### src/rtl/pipe_ctrl_pkg.sv
// Shared types for the pipeline hazard/flush controller: FSM state encoding,
// scoreboard entry layout and the hard-wired zero register specifier.
package pipe_ctrl_pkg;

    localparam int SB_ADDR_W = 5;

    localparam logic [SB_ADDR_W-1:0] REG_ZERO = '0;

    typedef enum logic {
        RUN   = 1'b0,
        FLUSH = 1'b1
    } state_e;

    typedef struct packed {
        logic                 v;
        logic [SB_ADDR_W-1:0] dst;
    } sb_entry_t;

endpackage

### src/rtl/hazard_scoreboard.sv
// Shift-register scoreboard of in-flight destination registers, with source
// match logic and redirect squash of the slots younger than the redirecting one.
module hazard_scoreboard
    import pipe_ctrl_pkg::*;
#(
    parameter int REG_ADDR_W    = 5,
    parameter int PIPE_DEPTH    = 5,
    parameter int REDIRECT_SLOT = 3
) (
    input  logic                  clk,
    input  logic                  rst_n,
    input  logic                  push,
    input  logic [REG_ADDR_W-1:0] push_dst,
    input  logic                  squash,
    input  logic [REG_ADDR_W-1:0] rs,
    input  logic [REG_ADDR_W-1:0] rt,
    output logic                  match_rs,
    output logic                  match_rt
);

    sb_entry_t sb_q [PIPE_DEPTH];
    sb_entry_t sb_d [PIPE_DEPTH];

    always_comb begin
        sb_d[0] = push ? sb_entry_t'{v: 1'b1, dst: push_dst} : '0;
        for (int i = 1; i < PIPE_DEPTH; i++) begin
            sb_d[i] = sb_q[i-1];
            // Younger slots are killed as they shift past the redirecting instruction.
            if (squash && (i <= REDIRECT_SLOT)) begin
                sb_d[i] = '0;
            end
        end
    end

    always_ff @(posedge clk or negedge rst_n) begin
        if (!rst_n) begin
            for (int i = 0; i < PIPE_DEPTH; i++) begin
                sb_q[i] <= '0;
            end
        end else begin
            for (int i = 0; i < PIPE_DEPTH; i++) begin
                sb_q[i] <= sb_d[i];
            end
        end
    end

    // The oldest slot is excluded: the register file writes in the first half-cycle.
    always_comb begin
        match_rs = 1'b0;
        match_rt = 1'b0;
        for (int i = 0; i < PIPE_DEPTH - 1; i++) begin
            if (sb_q[i].v && (sb_q[i].dst == rs)) match_rs = 1'b1;
            if (sb_q[i].v && (sb_q[i].dst == rt)) match_rt = 1'b1;
        end
    end

endmodule

### src/rtl/pipe_hazard_ctrl.sv
// Hazard and flush controller: stalls the front end on RAW hazards against the
// scoreboard and bubbles it for a programmable number of cycles after a redirect.
module pipe_hazard_ctrl
    import pipe_ctrl_pkg::*;
#(
    parameter int REG_ADDR_W    = 5,
    parameter int PIPE_DEPTH    = 5,
    parameter int REDIRECT_SLOT = 3,
    parameter int FLUSH_CYCLES  = 2,
    parameter int CNT_W         = 16
) (
    input  logic                  clk,
    input  logic                  rst_n,
    input  logic                  id_valid,
    input  logic [REG_ADDR_W-1:0] id_rs,
    input  logic [REG_ADDR_W-1:0] id_rt,
    input  logic                  id_uses_rs,
    input  logic                  id_uses_rt,
    input  logic [REG_ADDR_W-1:0] id_rd,
    input  logic                  id_reg_write,
    input  logic                  redirect,
    output logic                  pc_we,
    output logic                  ifid_we,
    output logic                  ifid_flush,
    output logic                  idex_bubble,
    output logic [PIPE_DEPTH-1:0] squash_mask,
    output logic [CNT_W-1:0]      stall_count,
    output logic [CNT_W-1:0]      flush_count
);

    localparam int                    FC_W        = 4;
    localparam logic [FC_W-1:0]       FLUSH_LOAD  = FC_W'(FLUSH_CYCLES - 1);
    localparam logic [PIPE_DEPTH-1:0] SQUASH_BITS = PIPE_DEPTH'((64'd1 << REDIRECT_SLOT) - 64'd1);

    if (REG_ADDR_W != SB_ADDR_W || FLUSH_CYCLES < 1 || FLUSH_CYCLES > 15) begin : g_param_check
        $error("pipe_hazard_ctrl: unsupported REG_ADDR_W or FLUSH_CYCLES");
    end

    function automatic logic [CNT_W-1:0] sat_inc(input logic [CNT_W-1:0] c);
        return (&c) ? c : c + 1'b1;
    endfunction

    state_e           state_q, state_d;
    logic [FC_W-1:0]  fcnt_q, fcnt_d;
    logic [CNT_W-1:0] stall_q, flush_q;
    logic             issue, stall_inc, flush_inc;
    logic             match_rs, match_rt, hazard, push;

    assign hazard = id_valid & ((id_uses_rs & (id_rs != REG_ZERO) & match_rs) |
                                (id_uses_rt & (id_rt != REG_ZERO) & match_rt));
    assign push   = issue & id_reg_write & (id_rd != REG_ZERO);

    hazard_scoreboard #(
        .REG_ADDR_W   (REG_ADDR_W),
        .PIPE_DEPTH   (PIPE_DEPTH),
        .REDIRECT_SLOT(REDIRECT_SLOT)
    ) u_sb (
        .clk     (clk),
        .rst_n   (rst_n),
        .push    (push),
        .push_dst(id_rd),
        .squash  (redirect),
        .rs      (id_rs),
        .rt      (id_rt),
        .match_rs(match_rs),
        .match_rt(match_rt)
    );

    always_comb begin
        pc_we       = 1'b0;
        ifid_we     = 1'b0;
        ifid_flush  = 1'b0;
        idex_bubble = 1'b0;
        squash_mask = '0;
        issue       = 1'b0;
        stall_inc   = 1'b0;
        flush_inc   = 1'b0;
        state_d     = state_q;
        fcnt_d      = fcnt_q;
        // Reset outputs must appear without waiting for a clock edge.
        if (!rst_n) begin
            ifid_flush  = 1'b1;
            idex_bubble = 1'b1;
        end else if (redirect) begin
            pc_we       = 1'b1;
            ifid_we     = 1'b1;
            ifid_flush  = 1'b1;
            idex_bubble = 1'b1;
            squash_mask = SQUASH_BITS;
            flush_inc   = 1'b1;
            state_d     = FLUSH;
            fcnt_d      = FLUSH_LOAD;
        end else begin
            case (state_q)
                RUN: begin
                    if (hazard) begin
                        idex_bubble = 1'b1;
                        stall_inc   = 1'b1;
                    end else begin
                        pc_we   = 1'b1;
                        ifid_we = 1'b1;
                        issue   = id_valid;
                    end
                end
                FLUSH: begin
                    pc_we       = 1'b1;
                    ifid_we     = 1'b1;
                    ifid_flush  = 1'b1;
                    idex_bubble = 1'b1;
                    if (fcnt_q == '0) begin
                        state_d = RUN;
                    end else begin
                        fcnt_d = fcnt_q - 1'b1;
                    end
                end
                default: state_d = RUN;
            endcase
        end
    end

    always_ff @(posedge clk or negedge rst_n) begin
        if (!rst_n) begin
            state_q <= RUN;
            fcnt_q  <= '0;
            stall_q <= '0;
            flush_q <= '0;
        end else begin
            state_q <= state_d;
            fcnt_q  <= fcnt_d;
            if (stall_inc) stall_q <= sat_inc(stall_q);
            if (flush_inc) flush_q <= sat_inc(flush_q);
        end
    end

    assign stall_count = stall_q;
    assign flush_count = flush_q;

endmodule

### config.mk
export PLATFORM = ihp-sg13g2
export DESIGN_NAME = pipe_hazard_ctrl
export DESIGN_NICKNAME = d
export VERILOG_FILES = /design/src/rtl/pipe_ctrl_pkg.sv /design/src/rtl/hazard_scoreboard.sv /design/src/rtl/pipe_hazard_ctrl.sv
export SDC_FILE = /design/constraint.sdc
export NUM_CORES = 1
export LEC_CHECK = 0
export BUFFER_PORTS_ARGS = -buffer_cell sg13g2_buf_2
export CORE_ASPECT_RATIO = 0.8
export CORE_MARGIN = 20
export CORE_UTILIZATION = 25
export DETAILED_ROUTE_END_ITERATION = 8
export PLACE_DENSITY_LB_ADDON = 0.08
export SYNTH_ARGS = -nofsm -noshare
export SYNTH_HDL_FRONTEND = slang
export SYNTH_SLANG_ARGS = --single-unit
### constraint.sdc
create_clock -name clk -period 2 [get_ports clk]
set_clock_uncertainty 0.2 [all_clocks]
set_input_delay 0.1 -clock clk [delete_from_list [all_inputs] [get_ports clk]]
set_output_delay 0.1 -clock clk [all_outputs]
set_load 0.02 [all_outputs]
==> results by stage, run 1 <==
Yosys:
- For this run, the leading register cell type out of synthesis is dfrbpq_1.
- By area, the combinational part of the netlist is dominated by simple AND/OR/NAND/NOR gates.
- Of the post-synthesis cell area, the dominant cell type holds 0.546.
- The portion of the post-synthesis area used by sequential elements is 0.546.
- In the synthesized netlist, the cells that appear most often are 61 x dfrbpq_1, 44 x xor2_1, 27 x xnor2_1, 19 x nor2b_1, 16 x inv_1.
- For this run, the number of Yosys warnings is 1.
- The synthesized-area fraction occupied by xor and xnor cells is 0.188.
- After synthesis the netlist holds a flip-flop and latch count of 61.
- By area the synthesized netlist is led by dfrbpq_1 55%, xor2_1 12%, xnor2_1 7.2%, nor2b_1 3.1%, and2_1 2.3%.
- In the synthesized netlist, the number of instances is 293.
- The fraction of the mapped netlist area in compound gates is 0.0335.
- The cell area after synthesis is 0.00547 mm².
- Of the total synthesized cell area, the portion taken by AND, OR, NAND and NOR gates is 0.199.
- The netlist uses 29 different library cells.
- The average size of a mapped cell is 18.7 µm².
- The synthesized design spends more area on one cell type than any other, namely dfrbpq_1.
- The mux contribution to synthesized area is 0.00332.
- The most frequently used cell type in the post-synthesis netlist is dfrbpq_1.

Timing:
- The actual transition at the worst max-transition pin is 321 ps.
- The max-fanout violation count is 1.
- Summed over all failing endpoints, the final setup total negative slack is 0 ps.
- On the final layout, the worst hold slack is 54.7 ps.
- The final hold violation count came to 0.
- The minimum clock period is 1880 ps.
- Of the available clock period, the critical path in the final layout requires 0.942.
- Setup violations remaining at the end of the flow were counted as 0.
- The max-slew violation count is 0.
- The worst-case headroom to the max-slew limit is 0.872.
- The upper clock frequency limit is 531 MHz.

Routing:
- The detailed router put a total of 5.62 mm of wire on Metal2.
- Wire segments on Metal3 add up to 5.41 mm in the final route.
- Detailed routing placed a total of 27 µm of wire on Metal4.
- Wires add up to 11.1 mm.
- Before antenna repair, the detailed router went through 4 iterations.
- In this run the remaining antenna-violating nets after routing total 0.
- Dividing the detail-routed wire length by the instance count gives 27.9 µm.
- The detailed-route DRC error count is 0.
- The detailed router finished its first iteration with 89 violations.
- Across all layers, the routed design uses 2194 vias.
- The post-detailed-route via-to-cell ratio is 5.54.

Global routing:
- The number of global-route vias before repair was 2545.
- Entering global routing, the biggest net connects 17 pins.
- The number of antenna violations at the first check in global routing is 0.
- After global routing the overflow that remains totals 0.
- For this run, the total global-route usage over all layers was measured as 0.0454.
- The first global-routing pass estimated 17.4 mm of wire.

Clock network:
- The master cell of the clock root buffer is buf_8.
- Clock-pin slew was measured on the worst setup and hold paths at 30 ps.
- Buffers inserted during clock tree synthesis total 17.
- The source-to-sink clock delay at the later pin of the worst-skew pair is 290 ps.
- The clock tree from TritonCTS is built.
- The number of buffers added for setup after CTS is 0.
- The clock tree synthesis step divided the H-tree into 4 levels.
- The clock passes through at most 2 buffers.
- Clock tree synthesis found a total of 61 sinks.

Setup path:
- The type of the worst setup path is flop to flop.
- STA classifies the critical path startpoint as a flop.
- The highest net fanout along the worst path is 6.
- The required arrival time at the worst endpoint is 1970 ps.
- STA puts the critical path data arrival time at 1850 ps.
- The worst setup path is captured at a flop.

Die:
- The tap cell count is 0.
- Pin placement for this block handled 63 I/O pins.
- The initialized floorplan defines 34 standard-cell rows.
- The die covers 0.0354 mm².
- The total core area is 0.0212 mm².
- The floorplan step set the die width to 205 µm.
- The vertical die dimension is 172 µm.
- The initial utilization of the core area, before any placement, comes to 0.258.

Power and ir drop:
- The reported leakage power is 926 nW.
- The peak supply drop is 7.65 mV.
- Dividing total power by cell area gives a power density of 524 mW/mm².
- The design draws 3.74 mW.

Finish:
- The number of antenna diodes in the final layout is 0.
- The footprint of the multi-input gates is 0.00237 mm².
- The final standard cell utilization of the core is 0.336.
- The final layout contains 417 nets.
- The layout has 1379 filler cells.
- In the final layout, flip-flops and latches occupy 0.00299 mm².
- The share of final-layout standard cells stronger than drive strength 1 is 0.225.
- The area growth from synthesis to layout is 30.2%.

Hold path:
- The class of the most critical hold timing path is input port to flop.

Placement:
- Routability-driven placement finished with a final weighted congestion of 0.503.
- Detailed placement finished with a half-perimeter wire length of 8.70 mm.
- The number of input and output port buffers inserted is 60.

Status:
- The run finished, with violations left.
- The checks that failed: max-fanout violations.

Run:
- The total of max-cap violations is 0.
-- worst paths after layout --
check,start,endpoint,slack [ps],cells past startpoint
setup / recovery,u_sb.sb_q[12],u_sb.sb_q[25],120,8
hold / removal,id_uses_rs,stall_count[15],50,5
setup reg to reg,u_sb.sb_q[12],u_sb.sb_q[25],120,8
hold reg to reg,fcnt_q[3],fcnt_q[3],70,1
max in group asynchronous,rst_n,u_sb.sb_q[17],530,6
min in group asynchronous,rst_n,stall_count[14],220,2
-- flip-flops by register name, summed over array words and instances, names as in the netlist --
signal / cells
stall_count: 16
fcnt_q: 4
flush_count: 16
u_sb.sb_d: 6
state_q: 1
u_sb.sb_q: 18
-- per-stage QoR --
stage | area, µm² | std cells | setup slack [ps]
floorplan | 5480 | 294 | 436
global placement | 6070 | 361 | 291
detailed placement | 6070 | 361 | 250
CTS | 7080 | 396 | 20.9
global route | 7130 | 396 | -17.4
finish | 7130 | 396 | 116
-- per-layer routing --
metal   vias to the layer above  part of all wire  track usage
Metal1                     1216                 -            -
Metal2                      972              0.51        0.103
Metal3                        6              0.49       0.0812
Metal4                        0            0.0024            0
Metal5                        -                 0            0
-- where the power goes --
part	switching, mW	total, mW	internal (mW)
Sequential	0.0617	1.81	1.75
Combinational	0.152	0.282	0.129
Clock	0.448	1.65	1.20
-- critical path: stages (launching register included) --
cell           delay (ps)
dfrbpq_1              200
xor2_1                110
nor4_1                190
a22oi_1               130
a21oi_2               120
or2_1                 140
a21oi_1               170
and2_1                120
dlygate4sd3_1         370
-- cells by family (layout without fill, tap and decap cells) --
| kind of cell | count (synthesis) | in the layout |
|---|---|---|
| mux | 1 | 1 |
| other cells | 1 | 2 |
| xor+xnor | 71 | 71 |
| buf+inv | 25 | 127 |
| flops | 61 | 61 |
| compound gates | 19 | 19 |
| simple gates | 115 | 115 |
-- layout make-up --
cell class,instances,share of cell area
Sequential cell,61,0.419
Multi-Input combinational cell,206,0.332
Timing Repair Buffer,91,0.127
Clock buffer,17,0.105
Inverter,16,0.0122
Clock inverter,3,0.00229
Tie cell,2,0.00204
-- placed cells by master, fill, tap and decap left out, types with 2 or more instances in the layout --
master / netlist / final
dfrbpq_1: 61 / 61
buf_2: 1 / 60
xor2_1: 44 / 44
xnor2_1: 27 / 27
nor2b_1: 19 / 19
inv_1: 16 / 19
buf_16: 0 / 16
buf_1: 8 / 16
nor2_1: 15 / 15
dlygate4sd3_1: 0 / 15
and2_1: 14 / 14
nand2_1: 12 / 12
nand3_1: 10 / 10
nor3_1: 9 / 9
nor4_1: 11 / 8
a21oi_1: 9 / 7
nand4_1: 7 / 7
o21ai_1: 5 / 5
a22oi_1: 4 / 4
nand2b_1: 4 / 4
nor4_2: 0 / 3
nor3_2: 3 / 3
or4_1: 2 / 2
a21oi_2: 0 / 2
or2_1: 2 / 2
and3_2: 2 / 2
and4_1: 2 / 2
tielo: 1 / 2
-- repair_timing --
item | 4_1_cts | 5_1_grt
endpoints found under the setup margin | 0 | 9
hold buffers | 15 | 0
endpoints found under the hold margin | 17 | 0
gates resized for setup | 0 | 5
No activity file was read; power rests on OpenSTA's default activity.
==> run 2: changes to the inputs <==
--- a/config.mk
+++ b/config.mk
@@ -5,11 +5,12 @@
 export SDC_FILE = /design/constraint.sdc
 export NUM_CORES = 1
 export LEC_CHECK = 0
-export BUFFER_PORTS_ARGS = -buffer_cell sg13g2_buf_2
+export ABC_AREA = 1
 export CORE_ASPECT_RATIO = 0.8
 export CORE_MARGIN = 20
 export CORE_UTILIZATION = 25
 export DETAILED_ROUTE_END_ITERATION = 8
+export DONT_BUFFER_PORTS = 1
 export PLACE_DENSITY_LB_ADDON = 0.08
 export SYNTH_ARGS = -nofsm -noshare
 export SYNTH_HDL_FRONTEND = slang
==> results by stage, run 2 <==
Yosys:
- The most frequently used cell type in the post-synthesis netlist is nand2_1.
- The synthesized-area fraction occupied by xor and xnor cells is 0.0895 (-0.0988).
- The number of different library cells in the post-synthesis netlist is 24 (-17%).
- The cell type with the largest total area after synthesis is dfrbpq_1.
- The mux contribution to synthesized area is 0 (-0.00332).
- The fraction of the mapped netlist area in simple logic gates is 0.325 (+0.125).
- The average size of a mapped cell is 14.5 µm² (-23%).
- After synthesis, the cell types taking the most area are dfrbpq_1 47%, nand2_1 8.4%, xnor2_1 6.9%, nand3_1 6.9%, nor2_1 5.4%.
- The synthesized netlist cell count is 437 (+49%).
- The combinational family with the most area after synthesis is simple AND/OR/NAND/NOR gates.
- The commonest register cell after synthesis is dfrbpq_1.
- The yosys synthesis warning count is 1 (unchanged).
- The portion of the post-synthesis area used by sequential elements is 0.473 (-0.0735).
- The cell area after synthesis came to 0.00632 mm² (+16%).
- In the synthesized netlist, the cells that appear most often are 73 x nand2_1, 61 x dfrbpq_1, 50 x inv_1, 48 x nand3_1, 47 x nor2_1.
- The area share of the largest cell type after synthesis is 0.473 (-0.0735).
- The register bit count reported by yosys is 61 (unchanged).
- The fraction of the mapped netlist area in compound gates is 0.0430 (+0.00957).

Die:
- The area enclosed by the die boundary is 0.0397 mm² (+12%).
- The total core area is 0.0242 mm² (+14%).
- The die boundary width was 218 µm (+6.0%).
- The starting density of the core came to 0.262 (+0.00377).
- The vertical die dimension is 182 µm (+5.8%).
- The I/O pin total is 63 (unchanged).
- The number of placement rows came to 36 (+5.9%).
- The tap cell count was 0 (unchanged).

Timing:
- The max-slew violation count is 0 (unchanged).
- The minimum clock period is 1820 ps (-63.6 ps).
- The worst-case headroom to the max-slew limit was 0.855 (-0.0173).
- The post-layout worst setup margin is 180 ps (+63.6 ps).
- The actual transition at the worst max-transition pin is 364 ps (+43.5 ps).
- The final hold violation count is 6 (+6).
- The accumulated negative setup slack is 0 ps (unchanged).
- The upper clock frequency limit is 549 MHz (+3.5%).
- The share of the cycle needed by the critical path after routing came to 0.910 (-0.0318).
- The setup violation total in the final timing report is 0 (unchanged).
- The max-fanout violation count is 2 (+1).
- The worst hold-check slack came to -21.5 ps (-76.1 ps).

Finish:
- The filler cell count in the final layout is 1616 (+17%).
- The footprint of the multi-input gates was 0.00290 mm² (+22%).
- The most common cell after layout, fill and taps aside is nand2_1.
- The diode insertion count for antenna repair is 0 (unchanged).
- The count of non-filler cells in the finished layout was 513 (+30%).
- The synthesis-to-finish area growth is 22.6%.
- The final standard cell utilization of the core is 0.321 (-0.0152).
- The area of all sequential standard cells is 0.00299 mm² (unchanged).
- The share of final-layout standard cells stronger than drive strength 1 is 0.115 (-0.110).
- The top register by number of flip-flops is u_sb.sb_q.
- The net count of the finished layout is 534 (+28%).
- The final cell area excluding filler cells is 0.00775 mm² (+8.7%).
- The number of flip-flops in the largest register came to 18 (unchanged).
- In the layout the commonest cells are 72 x nand2_1, 61 x dfrbpq_1, 51 x inv_1.

Routing:
- The total Metal4 wirelength after detailed routing is 78 µm (+190%).
- The starting DRC count in detailed routing is 141 (+58%).
- The overall via count from detail_route is 2881 (+31%).
- The detailed-route DRC error count was 0 (unchanged).
- The routed wire length per instance is 27.2 µm (-2.5%).
- The number of antenna-violating nets in the routed design came to 0 (unchanged).
- The post-detailed-route via-to-cell ratio is 5.62 (+1.4%).
- The wire length on Metal2 was 6.59 mm (+17%).
- The number of optimization iterations in the first detailed-route pass is 4 (unchanged).
- The final wirelength is 14.0 mm (+26%).
- The wire length on Metal3 was 7.30 mm (+35%).

Clock network:
- The master cell of the clock root buffer is buf_8.
- The source-to-sink clock delay at the later pin of the worst-skew pair was 290 ps (about the same).
- The maximum count of clock buffers along a single path came to 2 (unchanged).
- TritonCTS built the clock tree.
- The clock buffer count from CTS is 17 (unchanged).
- The clock input transition at the sequential cells of the worst setup and hold paths is 30 ps (about the same).
- The CTS H-tree depth is 4 (unchanged).
- The clock sink count is 61 (unchanged).

Power and ir drop:
- The reported leakage power is 1070 nW (+15%).
- The peak supply drop came to 18.0 mV (+130%).
- The areal power density over the cells is 484 mW/mm² (-7.8%).
- The overall power after layout is 3.75 mW (+0.29%).
- The share of total power in combinational logic is 0.079 (+0.004).
- The switching power as a share of total power was 0.181 (+0.00397).
- The net switching component of the power is 678 µW (+2.5%).
- The sequential power share is 0.475 (-0.009).
- The relative contribution of the clock network to total power is 0.446 (+0.005).
- The internal power is 3.07 mW (-0.20%).

Global routing:
- The global-route wire length before repair is 21.2 mm (+22%).
- The global-route usage over all layers is 0.0481 (+0.00276).
- The maximum number of pins on one net before global-route repair came to 65 (+48).
- The total grt overflow is 0 (unchanged).
- The number of global-route vias before repair is 3083 (+21%).
- The number of antenna violations at the first check in global routing was 0 (unchanged).

Setup path:
- Among all stages on the critical path, the largest delay is contributed by dlygate4sd3_1.
- The critical path buffer and inverter count was 2 (+1).
- The worst setup path is launched from a flop.
- The highest net fanout along the worst path is 4 (-2).
- The delay of the slowest cell on the worst path is 440 ps (+70 ps).
- The category of the worst setup path capture point is a flop.
- Walking the worst path, the cells encountered are inv_1 > nand2_1 > nand4_1 > nor2_1 > nor2_1 > nand2_1 > nand2_1 > nand2_2 > nand3_1 > dlygate4sd3_1 > o21ai_1.
- The type of the worst setup path is flop to flop.
- The data arrival time of the critical path is 1780 ps (-70 ps).
- The cell family contributing the most delay on the critical path is simple AND/OR/NAND/NOR gates.
- The required arrival time at the worst endpoint came to 1960 ps (about the same).
- The cell repeated most along the worst path is nand2_1.

Status:
- The checks that failed: negative hold slack, max-fanout violations.
- The run finished, with violations left.

Placement:
- The placement-stage cell area was 0.00648 mm² (+6.6%).
- The global placement routability congestion came to 0.521 (+3.6%).
- The number of input and output port buffers inserted is 0 (-100%).
- The half-perimeter wire length after detailed placement came to 10.1 mm (+17%).
- The placed cell count is 458 (+27%).
- The post-place setup slack was 79.7 ps (-171 ps).

Hold path:
- The class of the most critical hold timing path is input port to flop.

Run:
- The total of max-cap violations is 0 (unchanged).
## run 2: changes by cell type in the layout (fill, tap and decap cells not counted), moves of 7 or more
cell           delta
nand2_1          +60
buf_2            -56
nand3_1          +38
xor2_1           -35
inv_1            +32
nor2_1           +32
buf_1            +25
nand2_2          +25
and2_1           -14
a21oi_1           +9
dlygate4sd3_1     +7
## run 2: path summary, 6_finish.rpt
kind | from | endpoint | slack (ps) | cells after the start
hold / removal | rst_n | flush_count[2] | -20 | 5
hold reg to reg | fcnt_q[3] | fcnt_q[3] | 80 | 2
setup reg to reg | u_sb.sb_q[25] | stall_count[15] | 180 | 11
max in group asynchronous | rst_n | flush_count[2] | 1230 | 2
min in group asynchronous | rst_n | stall_count[10] | 310 | 2
setup / recovery | u_sb.sb_q[25] | stall_count[15] | 180 | 11
## run 2: repair_timing
item,in CTS,in global routing
resized for setup,0,5
hold buffers,21,2
setup buffers,0,9
setup endpoints to repair,0,26
hold endpoints to repair,100,61
## run 2: cell families after synthesis
kind of cell              Yosys count
DFF                                61
buffers and inverters              67
and+or+nand+nor                   240
xor gates and xnor gates           39
AOI/OAI and AO/OA                  29
other                               1
## run 2: per-layer routing
metal,vias up,track usage,part of all wire
Metal3,16,0.0931,0.52
Metal2,1289,0.0995,0.47
Metal5,-,0,0
Metal4,0,0,0.0056
Metal1,1576,-,-
## run 2: area by class of cell
cell class                 instances  share of cell area
sequential                        61               0.386
multi-input combinational        308               0.374
timing repair buffer              71               0.103
clock buffer                      17              0.0967
inverter                          51              0.0365
clock inverter                     3             0.00211
tie                                2             0.00187
## run 2: worst min-delay path: cells and delay by family
family / cells / cell delay, ps
buffers and inverters: 2 / 160
AND/OR/NAND/NOR: 3 / 160
## run 2: power groups by stage
stage | registers [mW] | clock network (mW) | logic, mW
detailed placement | 1.79 | 0 | 0.248
global route | 1.79 | 1.78 | 0.331
finish | 1.78 | 1.67 | 0.295
CTS | 1.78 | 1.71 | 0.276
floorplan | 1.83 | 0 | 0.157
global placement | 1.79 | 0 | 0.249
==> run 3: changes to the inputs <==
--- a/config.mk
+++ b/config.mk
@@ -12,6 +12,7 @@
 export DETAILED_ROUTE_END_ITERATION = 8
 export DONT_BUFFER_PORTS = 1
 export PLACE_DENSITY_LB_ADDON = 0.08
+export SETUP_SLACK_MARGIN = 0.3
 export SYNTH_ARGS = -nofsm -noshare
 export SYNTH_HDL_FRONTEND = slang
 export SYNTH_SLANG_ARGS = --single-unit
==> results by stage, run 3 (same netlist as run 2, synthesis figures left out) <==
Status:
- The flow ran to the end, but the final reports show violations.
- The checks that failed: max-fanout violations.

Timing:
- The upper clock frequency limit is 568 MHz (+3.4%).
- The share of the cycle needed by the critical path after routing is 0.880 (-0.0298).
- The final hold violation count came to 0 (-6).
- The max-fanout violation count was 2 (unchanged).
- The actual transition at the worst max-transition pin came to 234 ps (-130 ps).
- The worst hold-check slack is 28.6 ps (+50.0 ps).
- The post-layout worst setup margin is 239 ps (+59.7 ps).
- The accumulated negative setup slack is 0 ps (unchanged).
- The worst-case headroom to the max-slew limit is 0.907 (+0.0519).
- The minimum clock period is 1760 ps (-59.7 ps).
- The setup violation total in the final timing report is 0 (unchanged).
- Setup repair after global routing could not meet its margin everywhere.
- The max-slew violation count is 0 (unchanged).

Finish:
- The net count of the finished layout is 557 (+4.3%).
- Counting flops per register, the top entry is u_sb.sb_q.
- The diode insertion count for antenna repair is 0 (unchanged).
- The number of flip-flops in the largest register is 18 (unchanged).
- Leaving out fill and tap cells, the most frequent cell in the layout is nand2_2.
- The area growth from synthesis to layout is 34.9%.
- The share of final-layout standard cells stronger than drive strength 1 is 0.277 (+0.162).
- In the layout the commonest cells are 59 x nand2_2, 50 x buf_1, 48 x nand3_1.
- The final standard cell utilization of the core is 0.353 (+0.0322).
- The filler cell count in the final layout is 1602 (-0.87%).

Power and ir drop:
- The relative contribution of the clock network to total power was 0.459 (+0.013).
- The overall power after layout is 3.86 mW (+3.0%).
- The share of total power in combinational logic is 0.071 (-0.008).
- The switching power as a share of total power is 0.185 (+0.00403).
- The internal power was 3.15 mW (+2.5%).
- The peak supply drop came to 8.39 mV (-53%).
- The sequential power share is 0.470 (-0.005).
- The reported leakage power is 1020 nW (-4.0%).
- The areal power density over the cells is 453 mW/mm² (-6.4%).
- The net switching component of the power is 714 µW (+5.3%).

Die:
- The total core area is 0.0242 mm² (unchanged).
- The die boundary width was 218 µm (unchanged).
- The starting density of the core was 0.262 (unchanged).
- The number of placement rows is 36 (unchanged).
- The tap cell count came to 0 (unchanged).
- The area enclosed by the die boundary is 0.0397 mm² (unchanged).
- The I/O pin total was 63 (unchanged).
- The vertical die dimension is 182 µm (unchanged).

Routing:
- The wire length on Metal3 was 7.24 mm (-0.79%).
- The total Metal4 wirelength after detailed routing is 49 µm (-37%).
- The wire length on Metal2 is 7.11 mm (+7.9%).
- The overall via count from detail_route came to 2952 (+2.5%).
- The number of antenna-violating nets in the routed design is 0 (unchanged).
- The routed wire length per instance is 26.3 µm (-3.4%).
- The detailed-route DRC error count was 0 (unchanged).
- The number of optimization iterations in the first detailed-route pass is 4 (unchanged).
- The starting DRC count in detailed routing is 99 (-30%).
- The post-detailed-route via-to-cell ratio is 5.39 (-4.1%).
- The final wirelength is 14.4 mm (+3.2%).

Global routing:
- The total grt overflow is 0 (unchanged).
- The global-route usage over all layers is 0.0494 (+0.00131).
- The number of global-route vias before repair is 3166 (+2.7%).
- The global-route wire length before repair is 21.8 mm (+2.8%).
- The maximum number of pins on one net before global-route repair is 65 (unchanged).
- The number of antenna violations at the first check in global routing came to 0 (unchanged).

Hold path:
- The path class of the tightest hold or removal check is input port to flop.

Setup path:
- The critical path buffer and inverter count is 2 (unchanged).
- The cell with the biggest individual delay on the critical path is dfrbpq_2.
- The highest net fanout along the worst path was 8 (+4).
- The data arrival time of the critical path is 1730 ps (-50 ps).
- The delay of the slowest cell on the worst path is 240 ps (-200 ps).
- STA classifies the critical path startpoint as a flop.
- In this design, the largest share of critical-path delay is due to simple AND/OR/NAND/NOR gates.
- The required arrival time at the worst endpoint is 1970 ps (about the same).
- Traced cell by cell, the critical path runs through nand2_2 > nor3_2 > nand4_1 > nor3_2 > nand3_1 > nor3_2 > nand3_1 > buf_1 > nand2_2 > buf_8 > nand2_2 > nand2_1.
- The critical path is of the flop to flop type.
- The category of the worst setup path capture point is a flop.

Clock network:
- The clock input transition at the sequential cells of the worst setup and hold paths was 30 ps (about the same).
- The clock sink count is 61 (unchanged).
- The clock buffer count from CTS is 17 (unchanged).
- The CTS H-tree depth is 4 (unchanged).
- In this run the clock root is driven by a buf_8.
- The source-to-sink clock delay at the later pin of the worst-skew pair was 300 ps (about the same).
- The maximum count of clock buffers along a single path was 2 (unchanged).
- TritonCTS built the clock tree.

Run:
- The total of max-cap violations is 0 (unchanged).

Placement:
- The global placement routability congestion is 0.519 (-0.44%).
- The post-place setup slack is 10.5 ps (-69.2 ps).
- The half-perimeter wire length after detailed placement came to 9.90 mm (-2.3%).
- The number of input and output port buffers inserted is 0 (unchanged).
==> run 3: changes by cell type in the layout (fill, tap and decap cells not counted), sizes merged <==
| cell | previous run | this run |
|---|---|---|
| buf | 66 | 93 |
| dlygate4sd3 | 22 | 30 |
==> run 3: power by group through the flow <==
stage,logic (mW),registers [mW],clock network [mW]
floorplan,0.157,1.83,0
CTS,0.243,1.81,1.81
global placement,0.211,1.82,0
global route,0.305,1.82,1.87
detailed placement,0.213,1.82,0
finish,0.275,1.81,1.77
==> run 3: final timing paths <==
kind	startpoint	to	slack, ps	cells past startpoint
min	redirect	u_sb.sb_d[0]	30	2
min reg2reg	fcnt_q[3]	fcnt_q[3]	70	2
max in group asynchronous	rst_n	u_sb.sb_d[5]	1180	2
max	flush_count[1]	flush_count[0]	240	12
min in group asynchronous	rst_n	state_q	360	2
max reg2reg	flush_count[1]	flush_count[0]	240	12
==> run 3: routing by layer <==
metal / vias to the layer above / part of all wire / GRT usage
Metal5: - / 0.00097 / 0
Metal4: 2 / 0.0034 / 0
Metal3: 22 / 0.50 / 0.0923
Metal2: 1290 / 0.49 / 0.107
Metal1: 1638 / - / -
==> run 3: worst reg2reg max path, stage by stage (launching register included) <==
cell and delay, ps:
dfrbpq_2 240, nand2_2 80, nor3_2 90, nand4_1 180, nor3_2 140, nand3_1 130, nor3_2 110, nand3_1 110
buf_1 110, nand2_2 70, buf_8 110, nand2_2 40, nand2_1 30
==> run 3: through the flow <==
| stage | instance area, µm² | cells |
|---|---|---|
| floorplan | 6390 | 438 |
| global placement | 6530 | 457 |
| detailed placement | 6530 | 457 |
| CTS | 8140 | 541 |
| global route | 8530 | 548 |
| finish | 8530 | 548 |
==> run 3: final cells by class <==
class / instances / area, µm² / area share
Multi-Input combinational cell: 308 / 3120 / 0.365
Sequential cell: 61 / 3020 / 0.354
Timing Repair Buffer: 94 / 1230 / 0.144
Clock buffer: 29 / 836 / 0.0981
Inverter: 51 / 299 / 0.0351
Clock inverter: 3 / 16.3 / 0.00191
Tie cell: 2 / 14.5 / 0.00170
==> run 3: what timing repair did <==
| action | in CTS | in global routing |
|---|---|---|
| pin swaps | 20 | 31 |
| endpoints found under the hold margin | 102 | 61 |
| setup buffers | 23 | 5 |
| resized for setup | 22 | 68 |
| setup endpoints to repair | 34 | 40 |
| gates cloned | 0 | 0 |
| hold buffers | 29 | 2 |
